## src/rtl/cache_rw_fill.sv

```systemverilog
// Line-refill sequencer: clears a line's DRE flags, bursts the line in from memory, sets flags per word pair.
// Optional CACHE_FILL_CRITICAL_WORD_FIRST_EN starts the burst at the missed word and wraps.
module cache_rw_fill #(
    parameter int ADDR_WIDTH = 8,
    parameter int LINE_WORDS = 8
) (
    input  logic                                    clk,
    input  logic                                    rst,
    input  logic                                    req_valid,
    output logic                                    req_ready,
    input  logic [ADDR_WIDTH-$clog2(LINE_WORDS)-1:0] req_lineAddr,
    input  logic [1:0]                              req_channel,
    input  logic [$clog2(LINE_WORDS)-1:0]           req_wordOffset,
    output logic                                    mem_readRequest,
    input  logic                                    mem_readAccept,
    output logic [ADDR_WIDTH-1:0]                   mem_address,
    input  logic                                    mem_readDataValid,
    input  logic [31:0]                             mem_readData,
    output logic [ADDR_WIDTH-1:0]                   dat_writeAddress,
    output logic [1:0]                              dat_writeChannel,
    output logic [31:0]                             dat_writeData,
    output logic                                    dat_writeEnable,
    output logic [ADDR_WIDTH-1:0]                   dre_writeAddress,
    output logic [1:0]                              dre_writeChannel,
    output logic [7:0]                              dre_writeRe,
    output logic                                    dre_writeEnable,
    output logic                                    busy,
    output logic                                    done
);
    localparam int WB = $clog2(LINE_WORDS);
    localparam int LW = ADDR_WIDTH - WB;

    localparam logic [2:0] IDLE  = 3'd0;
    localparam logic [2:0] CLEAR = 3'd1;
    localparam logic [2:0] REQ   = 3'd2;
    localparam logic [2:0] FILL  = 3'd3;
    localparam logic [2:0] DONE  = 3'd4;

    logic [2:0]    state;
    logic [LW-1:0] lineAddr;
    logic [1:0]    channel;
    logic [WB-1:0] startWord;
    logic [WB-1:0] pairCnt;
    logic [WB-1:0] beatCnt;
    logic [WB-1:0] wordIdx;
    logic [WB-1:0] pairWord;
    logic          fillBeat;
    logic          pairDone;

`ifdef CACHE_FILL_CRITICAL_WORD_FIRST_EN
    logic [LINE_WORDS-1:0] rcvMask;

    // The arriving word completes its pair only if its partner is already in.
    assign pairDone = rcvMask[wordIdx ^ WB'(1)];
`else
    logic unusedOffset;

    assign unusedOffset = ^req_wordOffset;
    assign startWord    = '0;
    assign pairDone     = beatCnt[0];
`endif

    assign fillBeat = (state == FILL) && mem_readDataValid;
    assign pairWord = WB'(pairCnt << 1);

    always_ff @(posedge clk) begin
        if (rst) begin
            state    <= IDLE;
            lineAddr <= '0;
            channel  <= '0;
            pairCnt  <= '0;
            beatCnt  <= '0;
            wordIdx  <= '0;
`ifdef CACHE_FILL_CRITICAL_WORD_FIRST_EN
            startWord <= '0;
            rcvMask   <= '0;
`endif
        end else begin
            case (state)
                IDLE: if (req_valid) begin
                    lineAddr <= req_lineAddr;
                    channel  <= req_channel;
                    pairCnt  <= '0;
                    beatCnt  <= '0;
`ifdef CACHE_FILL_CRITICAL_WORD_FIRST_EN
                    startWord <= req_wordOffset;
                    wordIdx   <= req_wordOffset;
                    rcvMask   <= '0;
`else
                    wordIdx <= '0;
`endif
                    state <= CLEAR;
                end
                CLEAR: begin
                    pairCnt <= pairCnt + 1'b1;
                    if (pairCnt == WB'(LINE_WORDS / 2 - 1)) state <= REQ;
                end
                REQ: if (mem_readAccept) state <= FILL;
                FILL: if (fillBeat) begin
                    wordIdx <= wordIdx + 1'b1;
                    beatCnt <= beatCnt + 1'b1;
`ifdef CACHE_FILL_CRITICAL_WORD_FIRST_EN
                    rcvMask[wordIdx] <= 1'b1;
`endif
                    if (beatCnt == WB'(LINE_WORDS - 1)) state <= DONE;
                end
                DONE:    state <= IDLE;
                default: state <= IDLE;
            endcase
        end
    end

    assign req_ready       = (state == IDLE);
    assign busy            = (state != IDLE);
    assign done            = (state == DONE);
    assign mem_readRequest = (state == REQ);
    assign mem_address     = {lineAddr, startWord};

    assign dat_writeEnable  = fillBeat;
    assign dat_writeAddress = {lineAddr, wordIdx};
    assign dat_writeChannel = channel;
    assign dat_writeData    = mem_readData;

    always_comb begin
        dre_writeEnable  = 1'b0;
        dre_writeRe      = 8'h00;
        dre_writeAddress = {lineAddr, pairWord};
        dre_writeChannel = channel;
        if (state == CLEAR) begin
            dre_writeEnable = 1'b1;
        end else if (fillBeat && pairDone) begin
            dre_writeEnable  = 1'b1;
            dre_writeRe      = 8'hFF;
            dre_writeAddress = {lineAddr, wordIdx & ~WB'(1)};
        end
    end
endmodule

```

## config.mk

```make
export PLATFORM = asap7
export DESIGN_NAME = cache_rw_fill
export DESIGN_NICKNAME = d
export VERILOG_FILES = /design/src/rtl/cache_rw_fill.sv
export SDC_FILE = /design/constraint.sdc
export NUM_CORES = 1
export LEC_CHECK = 0
export BUFFER_PORTS_ARGS = -buffer_cell BUFx4_ASAP7_75t_R
export CAP_MARGIN = 20
export CORE_MARGIN = 2.5
export CORE_UTILIZATION = 40
export CORNER = TC
export DETAILED_ROUTE_END_ITERATION = 6
export PLACE_DENSITY = 0.76
export SLEW_MARGIN = 20
export SYNTH_ARGS = -nofsm -noshare
export SYNTH_HDL_FRONTEND = slang
export SYNTH_SLANG_ARGS = --single-unit
```

## constraint.sdc

```tcl
# times in ps, capacitances in fF
create_clock -name clk -period 358 [get_ports clk]
set_input_delay 53.7 -clock clk [delete_from_list [all_inputs] [get_ports clk]]
set_output_delay 53.7 -clock clk [all_outputs]
set_load 1 [all_outputs]
```

## asap7_excerpts/config.mk

```make
# Excerpt of asap7/config.mk
# A value set with ?= is a default, which the design's own settings replace.
export DONT_USE_CELLS          = *x1p*_ASAP7* *xp*_ASAP7*
export DONT_USE_CELLS          += SDF* ICG*
export MIN_ROUTING_LAYER       ?= M2
export MIN_CLK_ROUTING_LAYER   ?= M4
export MAX_ROUTING_LAYER       ?= M7
```

## asap7_excerpts/tech.lef

```lef
# Excerpt of asap7/lef/asap7_tech_1x_201209.lef
LAYER M2
  TYPE ROUTING ;
  DIRECTION HORIZONTAL ;
  WIDTH 0.018 ;
  PITCH 0.045 0.036 ;
END M2
LAYER M3
  TYPE ROUTING ;
  DIRECTION VERTICAL ;
  PITCH 0.036 ;
  WIDTH 0.018 ;
END M3
LAYER M4
  TYPE ROUTING ;
  DIRECTION HORIZONTAL ;
  PITCH 0.048 ;
  WIDTH 0.024 ;
END M4
LAYER M5
  TYPE ROUTING ;
  DIRECTION VERTICAL ;
  PITCH 0.048 ;
  WIDTH 0.024 ;
END M5
LAYER M6
  TYPE ROUTING ;
  DIRECTION HORIZONTAL ;
  PITCH 0.064 ;
  WIDTH 0.032 ;
END M6
LAYER M7
  TYPE ROUTING ;
  DIRECTION VERTICAL ;
  PITCH 0.064 ;
  WIDTH 0.032 ;
  TYPE ROUTING ;
  DIRECTION VERTICAL ;
END M7
# Excerpt of asap7/lef/asap7sc7p5t_28_R_1x_220121a.lef
SITE asap7sc7p5t
  CLASS CORE ;
  SIZE 0.054 BY 0.270 ;
END asap7sc7p5t
```

## asap7_excerpts/setRC.tcl

```tcl
# Excerpt of asap7/setRC.tcl
# kohm/um and fF/um, for estimates until the routed wires are extracted.
set_layer_rc -layer M2 -resistance 4.62311E-02 -capacitance 1.84542E-01
set_layer_rc -layer M3 -resistance 3.63251E-02 -capacitance 1.53955E-01
set_layer_rc -layer M4 -resistance 2.03083E-02 -capacitance 1.89434E-01
set_layer_rc -layer M5 -resistance 1.93005E-02 -capacitance 1.71593E-01
set_layer_rc -layer M6 -resistance 1.18619E-02 -capacitance 1.76146E-01
set_layer_rc -layer M7 -resistance 1.25311E-02 -capacitance 1.47030E-01
set_wire_rc -signal -resistance 3.23151E-02 -capacitance 1.73323E-01
set_wire_rc -clock -resistance 5.13971E-02 -capacitance 1.44549E-01
```

## asap7_excerpts/cells.lib

```liberty
/* Parts of the Liberty data used for synthesis and timing (excerpt, values as in the source).
   Cells: for some kinds of gate, the type with the most total area after synthesis of the first
   run. It also covers part of the worst setup path after synthesis of the first run. Delay tables
   are given for some arcs of that path, cut to the rows and columns near its slews and loads. Where
   several tables fit an arc's edges, the slowest sets its delay; tables that set no delay on this
   path are left out. Units and nominal conditions, the same in each file, are given once. Other
   cells, attributes and tables are omitted. */
/* asap7/lib/NLDM/asap7sc7p5t_INVBUF_RVT_TT_nldm_220122.lib.gz */
library (asap7sc7p5t_INVBUF_RVT_TT_nldm_211120) {
  delay_model : table_lookup;
  capacitive_load_unit (1,ff);
  leakage_power_unit : "1pW";
  time_unit : "1ps";
  voltage_unit : "1V";
  input_threshold_pct_fall : 50;
  input_threshold_pct_rise : 50;
  nom_temperature : 25;
  nom_voltage : 0.7;
  output_threshold_pct_fall : 50;
  output_threshold_pct_rise : 50;
  slew_lower_threshold_pct_fall : 10;
  slew_lower_threshold_pct_rise : 10;
  slew_upper_threshold_pct_fall : 90;
  slew_upper_threshold_pct_rise : 90;
  operating_conditions (PVT_0P7V_25C) {
    process : 1;
    temperature : 25;
    voltage : 0.7;
  }
  lu_table_template (delay_template_7x7_x1) {
    variable_1 : input_net_transition;
    variable_2 : total_output_net_capacitance;
  }
  cell (BUFx2_ASAP7_75t_R) {
    area : 0.0729;
    leakage_power () {
      value : 136.426;
    }
    pin (Y) {
      direction : output;
      function : "A";
      max_capacitance : 92.16;
      timing () {
        related_pin : "A";
        timing_sense : positive_unate;
        timing_type : combinational;
        cell_fall (delay_template_7x7_x1) {
          index_1 ("20, 40");
          index_2 ("5.76, 11.52, 23.04");
          values ( \
            "32.0155, 41.7962, 60.6564", \
            "38.7057, 48.4234, 67.1997" \
          );
        }
      }
    }
    pin (A) {
      direction : input;
      capacitance : 0.534279;
    }
  }
  cell (INVx1_ASAP7_75t_R) {
    area : 0.04374;
    leakage_power () {
      value : 51.1588;
    }
    pin (Y) {
      direction : output;
      function : "!A";
      max_capacitance : 46.08;
      timing () {
        related_pin : "A";
        timing_sense : negative_unate;
        timing_type : combinational;
        cell_fall (delay_template_7x7_x1) {
          index_1 ("20, 40, 80, 160");
          index_2 ("2.88, 5.76, 11.52");
          values ( \
            "18.4017, 27.697, 46.399", \
            "24.5832, 35.049, 53.655", \
            "33.1966, 47.1425, 68.0362", \
            "44.3655, 63.7283, 92.1292" \
          );
        }
      }
    }
    pin (A) {
      direction : input;
      capacitance : 0.619928;
    }
  }
}
/* asap7/lib/NLDM/asap7sc7p5t_OA_RVT_TT_nldm_211120.lib.gz */
library (asap7sc7p5t_OA_RVT_TT_nldm_211120) {
  lu_table_template (delay_template_7x7_x1) {
    variable_1 : input_net_transition;
    variable_2 : total_output_net_capacitance;
  }
  cell (OA21x2_ASAP7_75t_R) {
    area : 0.10206;
    leakage_power () {
      value : 177.822;
    }
    pin (Y) {
      direction : output;
      function : "(A1 * B) + (A2 * B)";
      max_capacitance : 92.16;
      timing () {
        related_pin : "B";
        timing_sense : positive_unate;
        timing_type : combinational;
        when : "(A1 * !A2)";
        cell_fall (delay_template_7x7_x1) {
          index_1 ("10, 20, 40");
          index_2 ("1.44, 2.88");
          values ( \
            "18.7101, 21.695", \
            "22.3075, 25.2924", \
            "28.3945, 31.4929" \
          );
        }
      }
    }
    pin (A1) {
      direction : input;
      capacitance : 0.554684;
    }
    pin (A2) {
      direction : input;
      capacitance : 0.584891;
    }
    pin (B) {
      direction : input;
      capacitance : 0.572654;
    }
  }
}
/* asap7/lib/NLDM/asap7sc7p5t_SEQ_RVT_TT_nldm_220123.lib */
library (asap7sc7p5t_SEQ_RVT_TT_nldm_220123) {
  cell (DFFHQNx1_ASAP7_75t_R) {
    area : 0.2916;
    leakage_power () {
      value : 229.737;
    }
    pin (QN) {
      direction : output;
      function : "IQN";
      max_capacitance : 46.08;
    }
    pin (CLK) {
      direction : input;
      capacitance : 0.474736;
    }
    pin (D) {
      direction : input;
      capacitance : 0.558822;
    }
    ff (IQN,IQNN) {
      clocked_on : "CLK";
      next_state : "!D";
    }
  }
}
/* asap7/lib/NLDM/asap7sc7p5t_SIMPLE_RVT_TT_nldm_211120.lib.gz */
library (asap7sc7p5t_SIMPLE_RVT_TT_nldm_211120) {
  lu_table_template (delay_template_7x7_x1) {
    variable_1 : input_net_transition;
    variable_2 : total_output_net_capacitance;
  }
  cell (OR2x2_ASAP7_75t_R) {
    area : 0.08748;
    leakage_power () {
      value : 150.186;
    }
    pin (Y) {
      direction : output;
      function : "(A) + (B)";
      max_capacitance : 92.16;
    }
    pin (A) {
      direction : input;
      capacitance : 0.506717;
    }
    pin (B) {
      direction : input;
      capacitance : 0.520764;
    }
  }
  cell (OR4x1_ASAP7_75t_R) {
    area : 0.10206;
    pin (Y) {
      direction : output;
      function : "(A) + (B) + (C) + (D)";
      max_capacitance : 46.08;
      timing () {
        related_pin : "A";
        timing_sense : positive_unate;
        timing_type : combinational;
        cell_fall (delay_template_7x7_x1) {
          index_1 ("20, 40");
          index_2 ("1.44, 2.88");
          values ( \
            "38.9533, 45.5377", \
            "44.657, 51.1899" \
          );
        }
      }
    }
    pin (A) {
      direction : input;
      capacitance : 0.596175;
    }
    pin (B) {
      direction : input;
      capacitance : 0.551855;
    }
    pin (C) {
      direction : input;
      capacitance : 0.547777;
    }
    pin (D) {
      direction : input;
      capacitance : 0.567232;
    }
  }
}
```

Word level (Yosys, flattened, before mapping)
Cells that the tools add are included.
{ "op_classes": {"add_sub_neg": 3, "muxes": 18, "eq_ne": 11, "reduce_logical": 10} }
{ "ops": {"columns": ["cell", "count"], "rows": [
  ["two-way mux 3 bit", 10],
  ["case mux 3 bit (2 select lines)", 3],
  ["two-way mux 8 bit", 2],
  ["case mux 3 bit (4 select lines)", 1],
  ["adder 3 x 1 -> 3 bit, second input constant", 3],
  ["== test 3 x 2 -> 1 bit, second input constant", 3],
  ["== test 3 bit, second input constant", 2],
  ["inequality test 2 bit, second input constant", 3],
  ["AND reduction 5 bit", 1],
  ["inequality test 2 x 1 -> 1 bit, second input constant", 2],
  ["AND reduction 2 bit", 2],
  ["nonzero test 2 bit", 2],
  ["== test 3 x 1 -> 1 bit, second input constant", 1],
  ["zero test 3 bit", 1],
  ["AND reduction 3 bit", 1],
  ["nonzero test 3 bit", 1],
  ["logical AND 1 bit", 2],
  ["two-way mux 1 bit", 2]
]} }
{ "word_totals": {"out_inout_bits": 74, "elab_cells": 48, "input_bits": 47, "register_bits": 19} }

Depth between registers and ports, before layout
Gate-level depths: netlist of the first run.
{ "depth": {"ltp_word": 5, "mapped_depth": 7, "ltp_nobuf": 5} }

Worst setup path before layout of the first run
OpenSTA, ideal clock, no wires.
{ "synth_path": {"kind": "reg-to-output", "startpoint": "register state[2]", "endpoint": "output dre_writeAddress[1]", "setup_slack_ps": 75.8, "path_stages_with_launch": 6, "required_ps": 304.3, "n_path_buf": 1, "arrival_time_ps": 228.5, "path_cell_list": "DFFHQNx1 INVx1 OR4x1 BUFx2 OR3x1 OA21x2"} }
{ "synth_via": {"elab_chain_len": 5, "word_cells_on_any_way": 6, "cone_classes": "eq/ne (2); mux (2); reduce/logical (2)"} }
{ "synth_rtl": {"columns": ["element", "line", "rtl"], "rows": [
  ["start, declared", "39", "logic [2:0] state;"],
  ["start signal, assigned", "68", "state <= IDLE;"],
  ["start signal, assigned", "92", "state <= CLEAR;"],
  ["start signal, assigned", "96", "if (pairCnt == WB'(LINE_WORDS / 2 - 1)) state <= REQ;"],
  ["== test 3 x 2 -> 1 bit", "63", "assign fillBeat = (state == FILL) && mem_readDataValid;"],
  ["logical AND 1 bit", "63", null],
  ["logical AND 1 bit", "131", "end else if (fillBeat && pairDone) begin"],
  ["two-way mux 3 bit", "131", null],
  ["two-way mux 3 bit (*)", "129", "if (state == CLEAR) begin"],
  ["end, declared", "23", "output logic [ADDR_WIDTH-1:0] dre_writeAddress,"]
]} }
Every way passes the cells marked *; elsewhere a longest branch is shown, timed or not.

Final worst setup path of the first run
Same ends and word-level chain as after synthesis.

Use of the excerpt's cells after synthesis of the first run
{ "synth_cell_usage": {"columns": ["cell", "count", "area_um2"], "rows": [
  ["DFFHQNx1", 19, 5.540],
  ["BUFx2", 60, 4.374],
  ["OA21x2", 13, 1.327],
  ["OR2x2", 11, 0.962],
  ["INVx1", 19, 0.831],
  ["OR4x1", 3, 0.306],
  ["other types (24)", 56, 6.721],
  ["total", 181, 20.062]
]} }

Cell delays on the worst setup path before layout of the first run
OpenSTA, ideal clock, no wires.
{ "synth_path_start": {"kind": "reg-to-output", "launch_clock_arrival_ps": 0.0} }
{ "synth_path_arcs": {"columns": ["cell", "pins", "edge_in_out", "in_slew_ps", "output_load_fF", "cell_delay_ps", "t_out_ps"], "rows": [
  ["DFFHQNx1", "CLK->QN", "rise->rise", 0.0, 5.71, 71.0, 71.0],
  ["INVx1", "A->Y", "rise->fall", 60.4, 3.19, 30.3, 101.3],
  ["OR4x1", "A->Y", "fall->fall", 34.5, 1.73, 44.4, 145.7],
  ["BUFx2", "A->Y", "fall->fall", 21.3, 6.25, 33.3, 179.0],
  ["OR3x1", "C->Y", "fall->fall", 25.4, 0.57, 31.4, 210.3],
  ["OA21x2", "B->Y", "fall->fall", 11.0, 1.00, 18.2, 228.5]
]} }
{ "synth_capture": {"arrival_time_ps": 228.5, "required_ps": 304.3, "setup_slack_ps": 75.8} }

==> impl_metrics.json, run 1 <==
{
  "syn_inst": 181,
  "netlist-cell-type-count": 30,
  "drcViolationCount": 0,
  "clk_latency_ps": 46,
  "grt_setup_unrepaired": "false",
  "postRouteAntennaNets": 0,
  "worstSetupPathType": "flip-flop to primary output",
  "end_kind": "primary output",
  "min_period_over_period_pct": 96.1,
  "grt_max_degree": 16,
  "hp-class": "input pin to flip-flop",
  "fp-row-count": 25,
  "multi_input_area_um2": 8.68,
  "hpwl_um": 353,
  "cts_max_level": 1,
  "whs_ps": 27.1,
  "via_count": 1356,
  "m4RoutedLength_um": 56,
  "worstPathRequired_ps": 304,
  "grt-ovfl-total": 0,
  "switching_power_w": 0.0000785,
  "gp_congestion": 0.484,
  "n_antenna_cell": 0,
  "fin_util_pct": 47.8,
  "avgSynthCellArea_um2": 0.111,
  "tns_ps": 0,
  "min_period_ps": 344,
  "maxSlewHeadroom_pct": 72.3,
  "status": "finished, final reports clean",
  "ys_warn_count": 1,
  "cap_violations": 0,
  "cts_tree": "built",
  "vias_per_cell": 5.95,
  "setup_viol": 0,
  "first_global_vias": 1245,
  "die_x_um": 12.1,
  "ys.flop_type": "DFFHQNx1",
  "tightestPinTransition_ps": 88.6,
  "ir_drop_mv": 2.26,
  "drtIter0Drc": 21,
  "seq_area_frac_synth_pct": 27.6,
  "wl_m3_um": 166,
  "dp_cells": 224,
  "final-seq-area_um2": 5.54,
  "hold_viol": 0,
  "async_flop_share_pct": 0,
  "layout.cells.non_filler": 228,
  "clockPowerShare_pct": 16.7,
  "p_leak_nw": 22.9,
  "portBuffers": 49,
  "max_freq_mhz": 2910,
  "seq_power_share_pct": 34.0,
  "synth_area_um2": 20.1,
  "worst_ep_arrival_time_ps": 290,
  "syn_to_final_growth_pct": 12.9,
  "drive_above_1_share_pct": 58.4,
  "core_um2": 47.4,
  "cts_buffer_depth": 2,
  "cts_setup_buffers": 0,
  "die_area_um2": 146,
  "root_buffer": "BUFx2",
  "n_fill_cell": 276,
  "ys_ff_latch": 19,
  "chipHeight_um": 12.1,
  "hold_buffers": 0,
  "grt_pass1_wl_um": 638,
  "intPower_w": 0.000164,
  "drv_slew": 0,
  "combPwrFrac_pct": 49.3,
  "crit_fanout": 10,
  "m2_length_um": 160,
  "initial_core_util_pct": 42.3,
  "pwr_density_cell_nw_per_um2": 10700,
  "wl_um": 424,
  "startpoint_type": "flip-flop",
  "cts_num_sinks": 19,
  "nets": 226,
  "num_io_pins": 121,
  "swShare_pct": 32.4,
  "fin_worst_skew_ps": 3.49,
  "path_clk_slew_ps": 34,
  "numCtsBuffers": 3,
  "wl_per_cell_um": 1.86,
  "track_usage_pct": 3.38,
  "firstDrtPassIters": 4
}
-- final cells by class --
| type | instances | share of cell area, % |
|---|---|---|
| tie cells | 4 | 0.773 |
| clock buffers | 4 | 1.87 |
| flip-flops and latches | 19 | 24.5 |
| well taps | 50 | 6.44 |
| repair buffers | 53 | 23.6 |
| inverters | 21 | 4.51 |
| multi-input cells | 77 | 38.3 |
-- cells in the mapped netlist, types with 3 or more instances --
cell | n | area [um2]
NOR3x1 | 3 | 0.481
OAI21x1 | 3 | 0.350
INVx1 | 19 | 0.831
OA211x2 | 10 | 1.17
OR4x1 | 3 | 0.306
AO21x1 | 3 | 0.262
AND2x2 | 4 | 0.350
BUFx2 | 60 | 4.37
OA21x2 | 13 | 1.33
AND3x1 | 6 | 0.525
OR3x1 | 5 | 0.437
OR2x2 | 11 | 0.962
DFFHQNx1 | 19 | 5.54
-- repair_timing --
item                                    CTS  global route
endpoints found under the setup margin    2             2
cloned                                    0             0
resized for setup                         1             2
pin swaps                                 0             1
-- worst max-delay path: stages, from the launching register on --
cell and delay, ps:
DFFHQNx1 60, INVx1 23, OR4x2 63, INVx3 21, AND2x4 28, OA21x2 23, BUFx4 23
-- per-stage QoR --
step / power (W) / worst slack (ps) / cell area, um2
5_1_grt: 0.000252 / 3.00 / 22.6
6_report: 0.000242 / 14.0 / 22.6
2_1_floorplan: 0.000184 / 75.8 / 20.2
3_3_place_gp: 0.000206 / 46.6 / 22.1
4_1_cts: 0.000245 / 2.14 / 22.6
3_5_place_dp: 0.000206 / 44.7 / 22.1
-- final timing paths --
| kind | to | start | cells after the start | slack, ps |
|---|---|---|---|---|
| max | dre_writeAddress[1] | state[2] | 6 | 14 |
| min reg2reg | beatCnt[2] | beatCnt[2] | 1 | 62 |
| max reg2reg | wordIdx[1] | state[0] | 6 | 103 |
| min | pairCnt[1] | rst | 2 | 27 |
-- logic make-up (layout without fill, tap and decap cells) --
family	Yosys count	after routing	share of synthesized area, %
other cells	1	4	0.218
flops	19	19	27.6
compound gates	37	37	22.3
buf+inv	84	78	29.3
simple gates	39	39	19.8
xor+xnor	1	1	0.799
-- per-layer routing --
metal  vias to the layer above  part of all wire, %  global-route usage (%)
M7                           -                    0                       0
M6                           0                 0.24                   0.248
M5                          14                  9.4                    1.70
M4                          70                   13                    2.18
M3                          97                   39                    5.46
M2                         652                   38                    7.26
M1                         523                    -                       -
-- registers in the layout (all words and copies together) (netlist names) --
name,count
beatCnt,3
dat_writeChannel,2
lineAddr,5
pairCnt,3
state,3
wordIdx,3
-- placed cells by master (no fill, tap or decap), types with 4 or more instances in the layout --
| master | Yosys | final |
|---|---|---|
| TIELOx1 | 1 | 4 |
| OR2x2 | 11 | 11 |
| OA21x2 | 13 | 13 |
| INVx1 | 19 | 19 |
| OA211x2 | 10 | 10 |
| BUFx4 | 0 | 49 |
| BUFx3 | 1 | 4 |
| DFFHQNx1 | 19 | 19 |
| AND3x1 | 6 | 6 |
| OR3x1 | 5 | 5 |
-- power groups by stage --
stage | Combinational, W | Sequential [W] | Clock (W)
3_3_place_gp | 0.000120 | 0.0000854 | 0
3_5_place_dp | 0.000121 | 0.0000854 | 0
2_1_floorplan | 0.0000995 | 0.0000846 | 0
5_1_grt | 0.000126 | 0.0000830 | 0.0000426
4_1_cts | 0.000121 | 0.0000825 | 0.0000410
6_report | 0.000120 | 0.0000824 | 0.0000404
Power figures use the tool's default switching activity.
==> inputs of run 2 (changes only) <==
--- a/config.mk
+++ b/config.mk
@@ -11,7 +11,9 @@
 export CORE_UTILIZATION = 40
 export CORNER = TC
 export DETAILED_ROUTE_END_ITERATION = 6
+export GPL_TIMING_DRIVEN = 0
 export PLACE_DENSITY = 0.76
+export SKIP_LAST_GASP = 1
 export SLEW_MARGIN = 20
 export SYNTH_ARGS = -nofsm -noshare
 export SYNTH_HDL_FRONTEND = slang
==> run 2 against run 1 <==
Register-to-register slack better by 5 ps; combinational power up 26%; die area unchanged; non-clock buffer count up 91; global-route usage up 1.8 points; via count up 30%; critical path type unchanged; highest routed layer is now M5.
==> impl_metrics.json, run 2 (synthesis results as in run 1) <==
{
  "gp_congestion": 0.488,
  "worst_ep_arrival_time_ps": 287,
  "track_usage_pct": 5.20,
  "num_io_pins": 121,
  "cts_tree": "built",
  "initial_core_util_pct": 42.3,
  "fin_worst_skew_ps": 4.07,
  "hp-class": "input pin to flip-flop",
  "dp_slack_ps": 35.5,
  "via_count": 1759,
  "ir_drop_mv": 1.83,
  "syn_to_final_growth_pct": 51.2,
  "postRouteAntennaNets": 0,
  "worstSetupPathType": "flip-flop to primary output",
  "worst_slack_ps": 17.0,
  "n_fill_cell": 286,
  "cts_num_sinks": 19,
  "min_period_over_period_pct": 95.3,
  "numCtsBuffers": 3,
  "maxSlewHeadroom_pct": 85.6,
  "n_antenna_cell": 0,
  "drv_slew": 0,
  "tns_ps": 0,
  "largest_reg_flops": 5,
  "setup_viol": 0,
  "portBuffers": 80,
  "worstPathRequired_ps": 304,
  "fin_util_pct": 64.0,
  "cap_violations": 0,
  "layout_commonest_cell": "BUFx4",
  "clk_latency_ps": 47,
  "whs_ps": 22.5,
  "p_leak_nw": 32.0,
  "fp-row-count": 25,
  "drtIter0Drc": 41,
  "path_buf_inv": 3,
  "drive_above_1_share_pct": 72.5,
  "hpwl_um": 572,
  "root_buffer": "BUFx2",
  "first_global_vias": 1711,
  "wl_per_cell_um": 2.01,
  "min_period_ps": 341,
  "die_area_um2": 146,
  "multi_input_area_um2": 8.60,
  "fin_area_um2": 30.3,
  "end_kind": "primary output",
  "grt_setup_unrepaired": "false",
  "drcViolationCount": 0,
  "max_freq_mhz": 2930,
  "pwr_density_cell_nw_per_um2": 9030,
  "status": "finished, final reports clean",
  "core_um2": 47.4,
  "cpPeakStageDelay_ps": 58,
  "wl_um": 640,
  "worstPathCellList": "BUFx6f > OR4x1 > BUFx2 > OR3x1 > OA21x2 > BUFx4",
  "cts_max_level": 1,
  "path_clk_slew_ps": 34,
  "startpoint_type": "flip-flop",
  "vias_per_cell": 5.51,
  "hold_viol": 0,
  "grt-ovfl-total": 0,
  "grt_max_degree": 12,
  "regMostFlops": "lineAddr",
  "place_area_um2": 29.8,
  "layout_common_cells": "BUFx4 (80), BUFx2 (63), INVx1 (19), DFFHQNx1 (18), OA21x2 (13)",
  "crit_fanout": 10,
  "chipHeight_um": 12.1,
  "die_x_um": 12.1,
  "slowest_stage": "DFFHQNx1",
  "grt_pass1_wl_um": 952,
  "cp_top_family": "buffers and inverters",
  "nets": 317,
  "cts_buffer_depth": 2,
  "firstDrtPassIters": 2,
  "final-seq-area_um2": 5.55,
  "tightestPinTransition_ps": 46.0
}
[run 2: timing repair]
action,in CTS,in global routing
resized for setup,1,0
setup buffers,1,0
endpoints found under the setup margin,10,0
hold buffers,0,0
[run 2: through the flow]
step / total power [W] / cells
2_1_floorplan: 0.000184 / 184
3_3_place_gp: 0.000237 / 314
3_5_place_dp: 0.000238 / 314
4_1_cts: 0.000277 / 319
5_1_grt: 0.000286 / 319
6_report: 0.000274 / 319
[run 2: layout make-up]
cell class	count	area share, %
plain buffers	63	16.0
clock buffers	4	1.39
inverters	21	3.32
multi-input cells	77	28.4
flip-flops and latches	19	18.3
well taps	50	4.81
tie cells	4	0.577
repair buffers	81	27.2
[run 2: path summary, 6_finish.rpt]
path	from	end	slack, ps	depth (start not counted)
setup / recovery	state[1]	dre_writeAddress[1]	17	6
hold / removal	rst	pairCnt[1]	22	2
setup reg to reg	state[2]	wordIdx[2]	108	7
hold reg to reg	beatCnt[2]	beatCnt[2]	63	1
[run 2: per-layer routing]
layer	GRT usage (%)	wire (um)
M3	8.07	231
M4	4.76	107
M7	0	0
M2	8.95	202
M5	4.50	98
M6	0	0
[run 2: report_power, final]
group	switching, W	internal [W]
clock	0.0000204	0.0000204
combinational	0.0000613	0.0000900
sequential	0.00000467	0.0000773
==> inputs of run 3 (changes only) <==
--- a/config.mk
+++ b/config.mk
@@ -5,6 +5,7 @@
 export SDC_FILE = /design/constraint.sdc
 export NUM_CORES = 1
 export LEC_CHECK = 0
+export ABC_AREA = 1
 export BUFFER_PORTS_ARGS = -buffer_cell BUFx4_ASAP7_75t_R
 export CAP_MARGIN = 20
 export CORE_MARGIN = 2.5
@@ -12,7 +13,7 @@
 export CORNER = TC
 export DETAILED_ROUTE_END_ITERATION = 6
 export GPL_TIMING_DRIVEN = 0
-export PLACE_DENSITY = 0.76
+export PLACE_DENSITY = 0.74
 export SKIP_LAST_GASP = 1
 export SLEW_MARGIN = 20
 export SYNTH_ARGS = -nofsm -noshare
==> run 3 against run 2 <==
Utilization is 1.6 points lower; highest routed layer unchanged; wire length up 0.16%; worst setup slack worse by 4.8 ps; first-iteration DRC count shrank 76%; combinational power grew 60%; largest cell class unchanged; critical path type unchanged; sequential cell count is the same; clock-buffer cell count did not move.
==> impl_metrics.json, run 3 <==
{
  "m2_length_um": 204,
  "hold_buffers": 0,
  "slowest_stage": "DFFHQNx1",
  "worstPathRequired_ps": 304,
  "grt_setup_unrepaired": "true",
  "largest_reg_flops": 5,
  "drtIter0Drc": 10,
  "end_kind": "primary output",
  "fp-row-count": 26,
  "syn_inst": 200,
  "wl_per_cell_um": 1.88,
  "cts_max_level": 1,
  "n_antenna_cell": 0,
  "worst-path-stages": 6,
  "core_um2": 51.2,
  "setup_viol": 0,
  "yosys.cell_count.top_type": "BUFx2",
  "grt_max_degree": 13,
  "wl_um": 641,
  "root_buffer": "BUFx2",
  "portBuffers": 80,
  "ys_warn_count": 1,
  "tightestPinTransition_ps": 54.0,
  "nets": 337,
  "cts_tree": "built",
  "max_freq_mhz": 2890,
  "hpwl_um": 584,
  "synth_area_um2": 21.5,
  "startpoint_type": "flip-flop",
  "cts_num_sinks": 19,
  "cp_top_family": "simple AND/OR/NAND/NOR gates",
  "seq_area_frac_synth_pct": 25.7,
  "drcViolationCount": 0,
  "cpPeakStageDelay_ps": 58,
  "fin_worst_skew_ps": 3.25,
  "clk_latency_ps": 47,
  "pwr_density_cell_nw_per_um2": 11700,
  "worst_ep_arrival_time_ps": 292,
  "cap_violations": 0,
  "initial_core_util_pct": 42.1,
  "dp_cells": 335,
  "dp_slack_ps": 46.3,
  "num_io_pins": 121,
  "wl_m3_um": 209,
  "n_fill_cell": 281,
  "finalPower_w": 0.000375,
  "gp_congestion": 0.495,
  "synth_top_area_cell": "DFFHQNx1",
  "numCtsBuffers": 3,
  "min_period_over_period_pct": 96.6,
  "fin_util_pct": 62.5,
  "worst_slack_ps": 12.1,
  "ys.flop_type": "DFFHQNx1",
  "final-seq-area_um2": 5.55,
  "hold_viol": 0,
  "ir_drop_mv": 2.72,
  "p_leak_nw": 32.3,
  "yosysTopAreaCellShare_pct": 25.7,
  "maxSlewHeadroom_pct": 83.1,
  "drv_slew": 0,
  "worstSetupPathType": "flip-flop to primary output",
  "track_usage_pct": 4.96,
  "firstDrtPassIters": 3,
  "async_flop_share_pct": 0,
  "syn_to_final_growth_pct": 48.4,
  "ys_ff_latch": 19,
  "status": "finished, final reports clean",
  "grt-ovfl-total": 0,
  "crit_fanout": 8,
  "layout_common_cells": "BUFx4 (80), BUFx2 (61), INVx1 (23), NAND2x1 (19)",
  "m4RoutedLength_um": 130,
  "path_buf_inv": 3,
  "vias_per_cell": 5.18,
  "grt_pass1_wl_um": 939,
  "layout_commonest_cell": "BUFx4",
  "ys_top_cells_by_count": "BUFx2 (58), INVx1 (23), DFFHQNx1 (19), NAND2x1 (19), OA21x2 (18)",
  "reg2regPathDepth": 7,
  "die_x_um": 12.3,
  "multi_input_area_um2": 10.4,
  "via_count": 1768,
  "postRouteAntennaNets": 0,
  "avgSynthCellArea_um2": 0.108,
  "chipHeight_um": 12.3,
  "min_delay_path_depth": 2,
  "highest_layer": "M5",
  "die_area_um2": 152,
  "regMostFlops": "lineAddr",
  "yosys-top-cells-area": "DFFHQNx1 (26%), BUFx2 (20%), OA21x2 (8.5%)",
  "first_global_vias": 1741,
  "worstPathCellList": "BUFx4f > NOR3x2 > NAND2x2 > NOR2x1 > BUFx2 > BUFx4",
  "netlist-cell-type-count": 24,
  "layout.cells.non_filler": 341,
  "cts_buffer_depth": 2,
  "hp-class": "input pin to flip-flop",
  "drive_above_1_share_pct": 61.9,
  "path_clk_slew_ps": 36,
  "min_period_ps": 346
}
## run 3: changes by cell type in the layout (fill, tap and decap cells not counted), moves of 3 or more
cell	change
NOR3x1	+3
OR4x1	-3
OA21x2	+5
AOI21x1	+4
NAND2x2	+4
OR3x1	-3
NAND2x1	+17
NAND3x1	+4
AND2x2	-3
INVx1	+4
OA211x2	-8
AO21x1	+4
NOR2x1	+11
OR2x2	-11
## run 3: cells by family after synthesis
kind of cell,Yosys count,share of synthesized area (%)
AND/OR/NAND/NOR,55,28.3
XOR/XNOR,2,1.49
other,1,0.203
flip-flops,19,25.7
buffers and inverters,86,26.5
AO/OA/AOI/OAI,37,17.9
## run 3: where the power goes
group	switching [W]	total (W)	internal, W
clock	0.0000209	0.0000413	0.0000204
combinational	0.000122	0.000242	0.000120
sequential	0.00000601	0.0000915	0.0000855
## run 3: layout make-up
cell class,count,share of cell area [%]
buffer,60,14.0
clock buffer,4,1.32
inverter,26,3.78
multi-input combinational,95,32.4
sequential,19,17.4
tap,52,4.74
tie,4,0.547
timing repair buffer,81,25.8
## run 3: metal layers
layer  up-vias  GRT usage (%)
M4          59           5.69
M3         135           7.32
M1         742              -
M6           0              0
M5           0           3.79
M7           -              0
M2         832           8.38
## run 3: timing repair
action,CTS,global route
resized for setup,1,0
setup buffers,1,0
endpoints found under the setup margin,9,2
gates cloned,0,1
## run 3: path summary, 6_finish.rpt
| check | from | end | slack, ps |
|---|---|---|---|
| worst max-delay path | state[1] | dre_writeRe[2] | 12 |
| worst min-delay path | rst | beatCnt[1] | 26 |
| worst max register to register | state[2] | beatCnt[1] | 95 |
| worst min register to register | wordIdx[0] | wordIdx[0] | 61 |
## run 3: metrics by stage
step | area (um2) | hold slack (ps) | TNS [ps]
2_1_floorplan | 21.7 | 59.4 | 0
3_3_place_gp | 31.4 | 62.0 | 0
3_5_place_dp | 31.4 | 62.1 | 0
4_1_cts | 31.9 | 25.2 | 0
5_1_grt | 32.0 | 24.7 | -8.12
6_report | 32.0 | 25.7 | 0
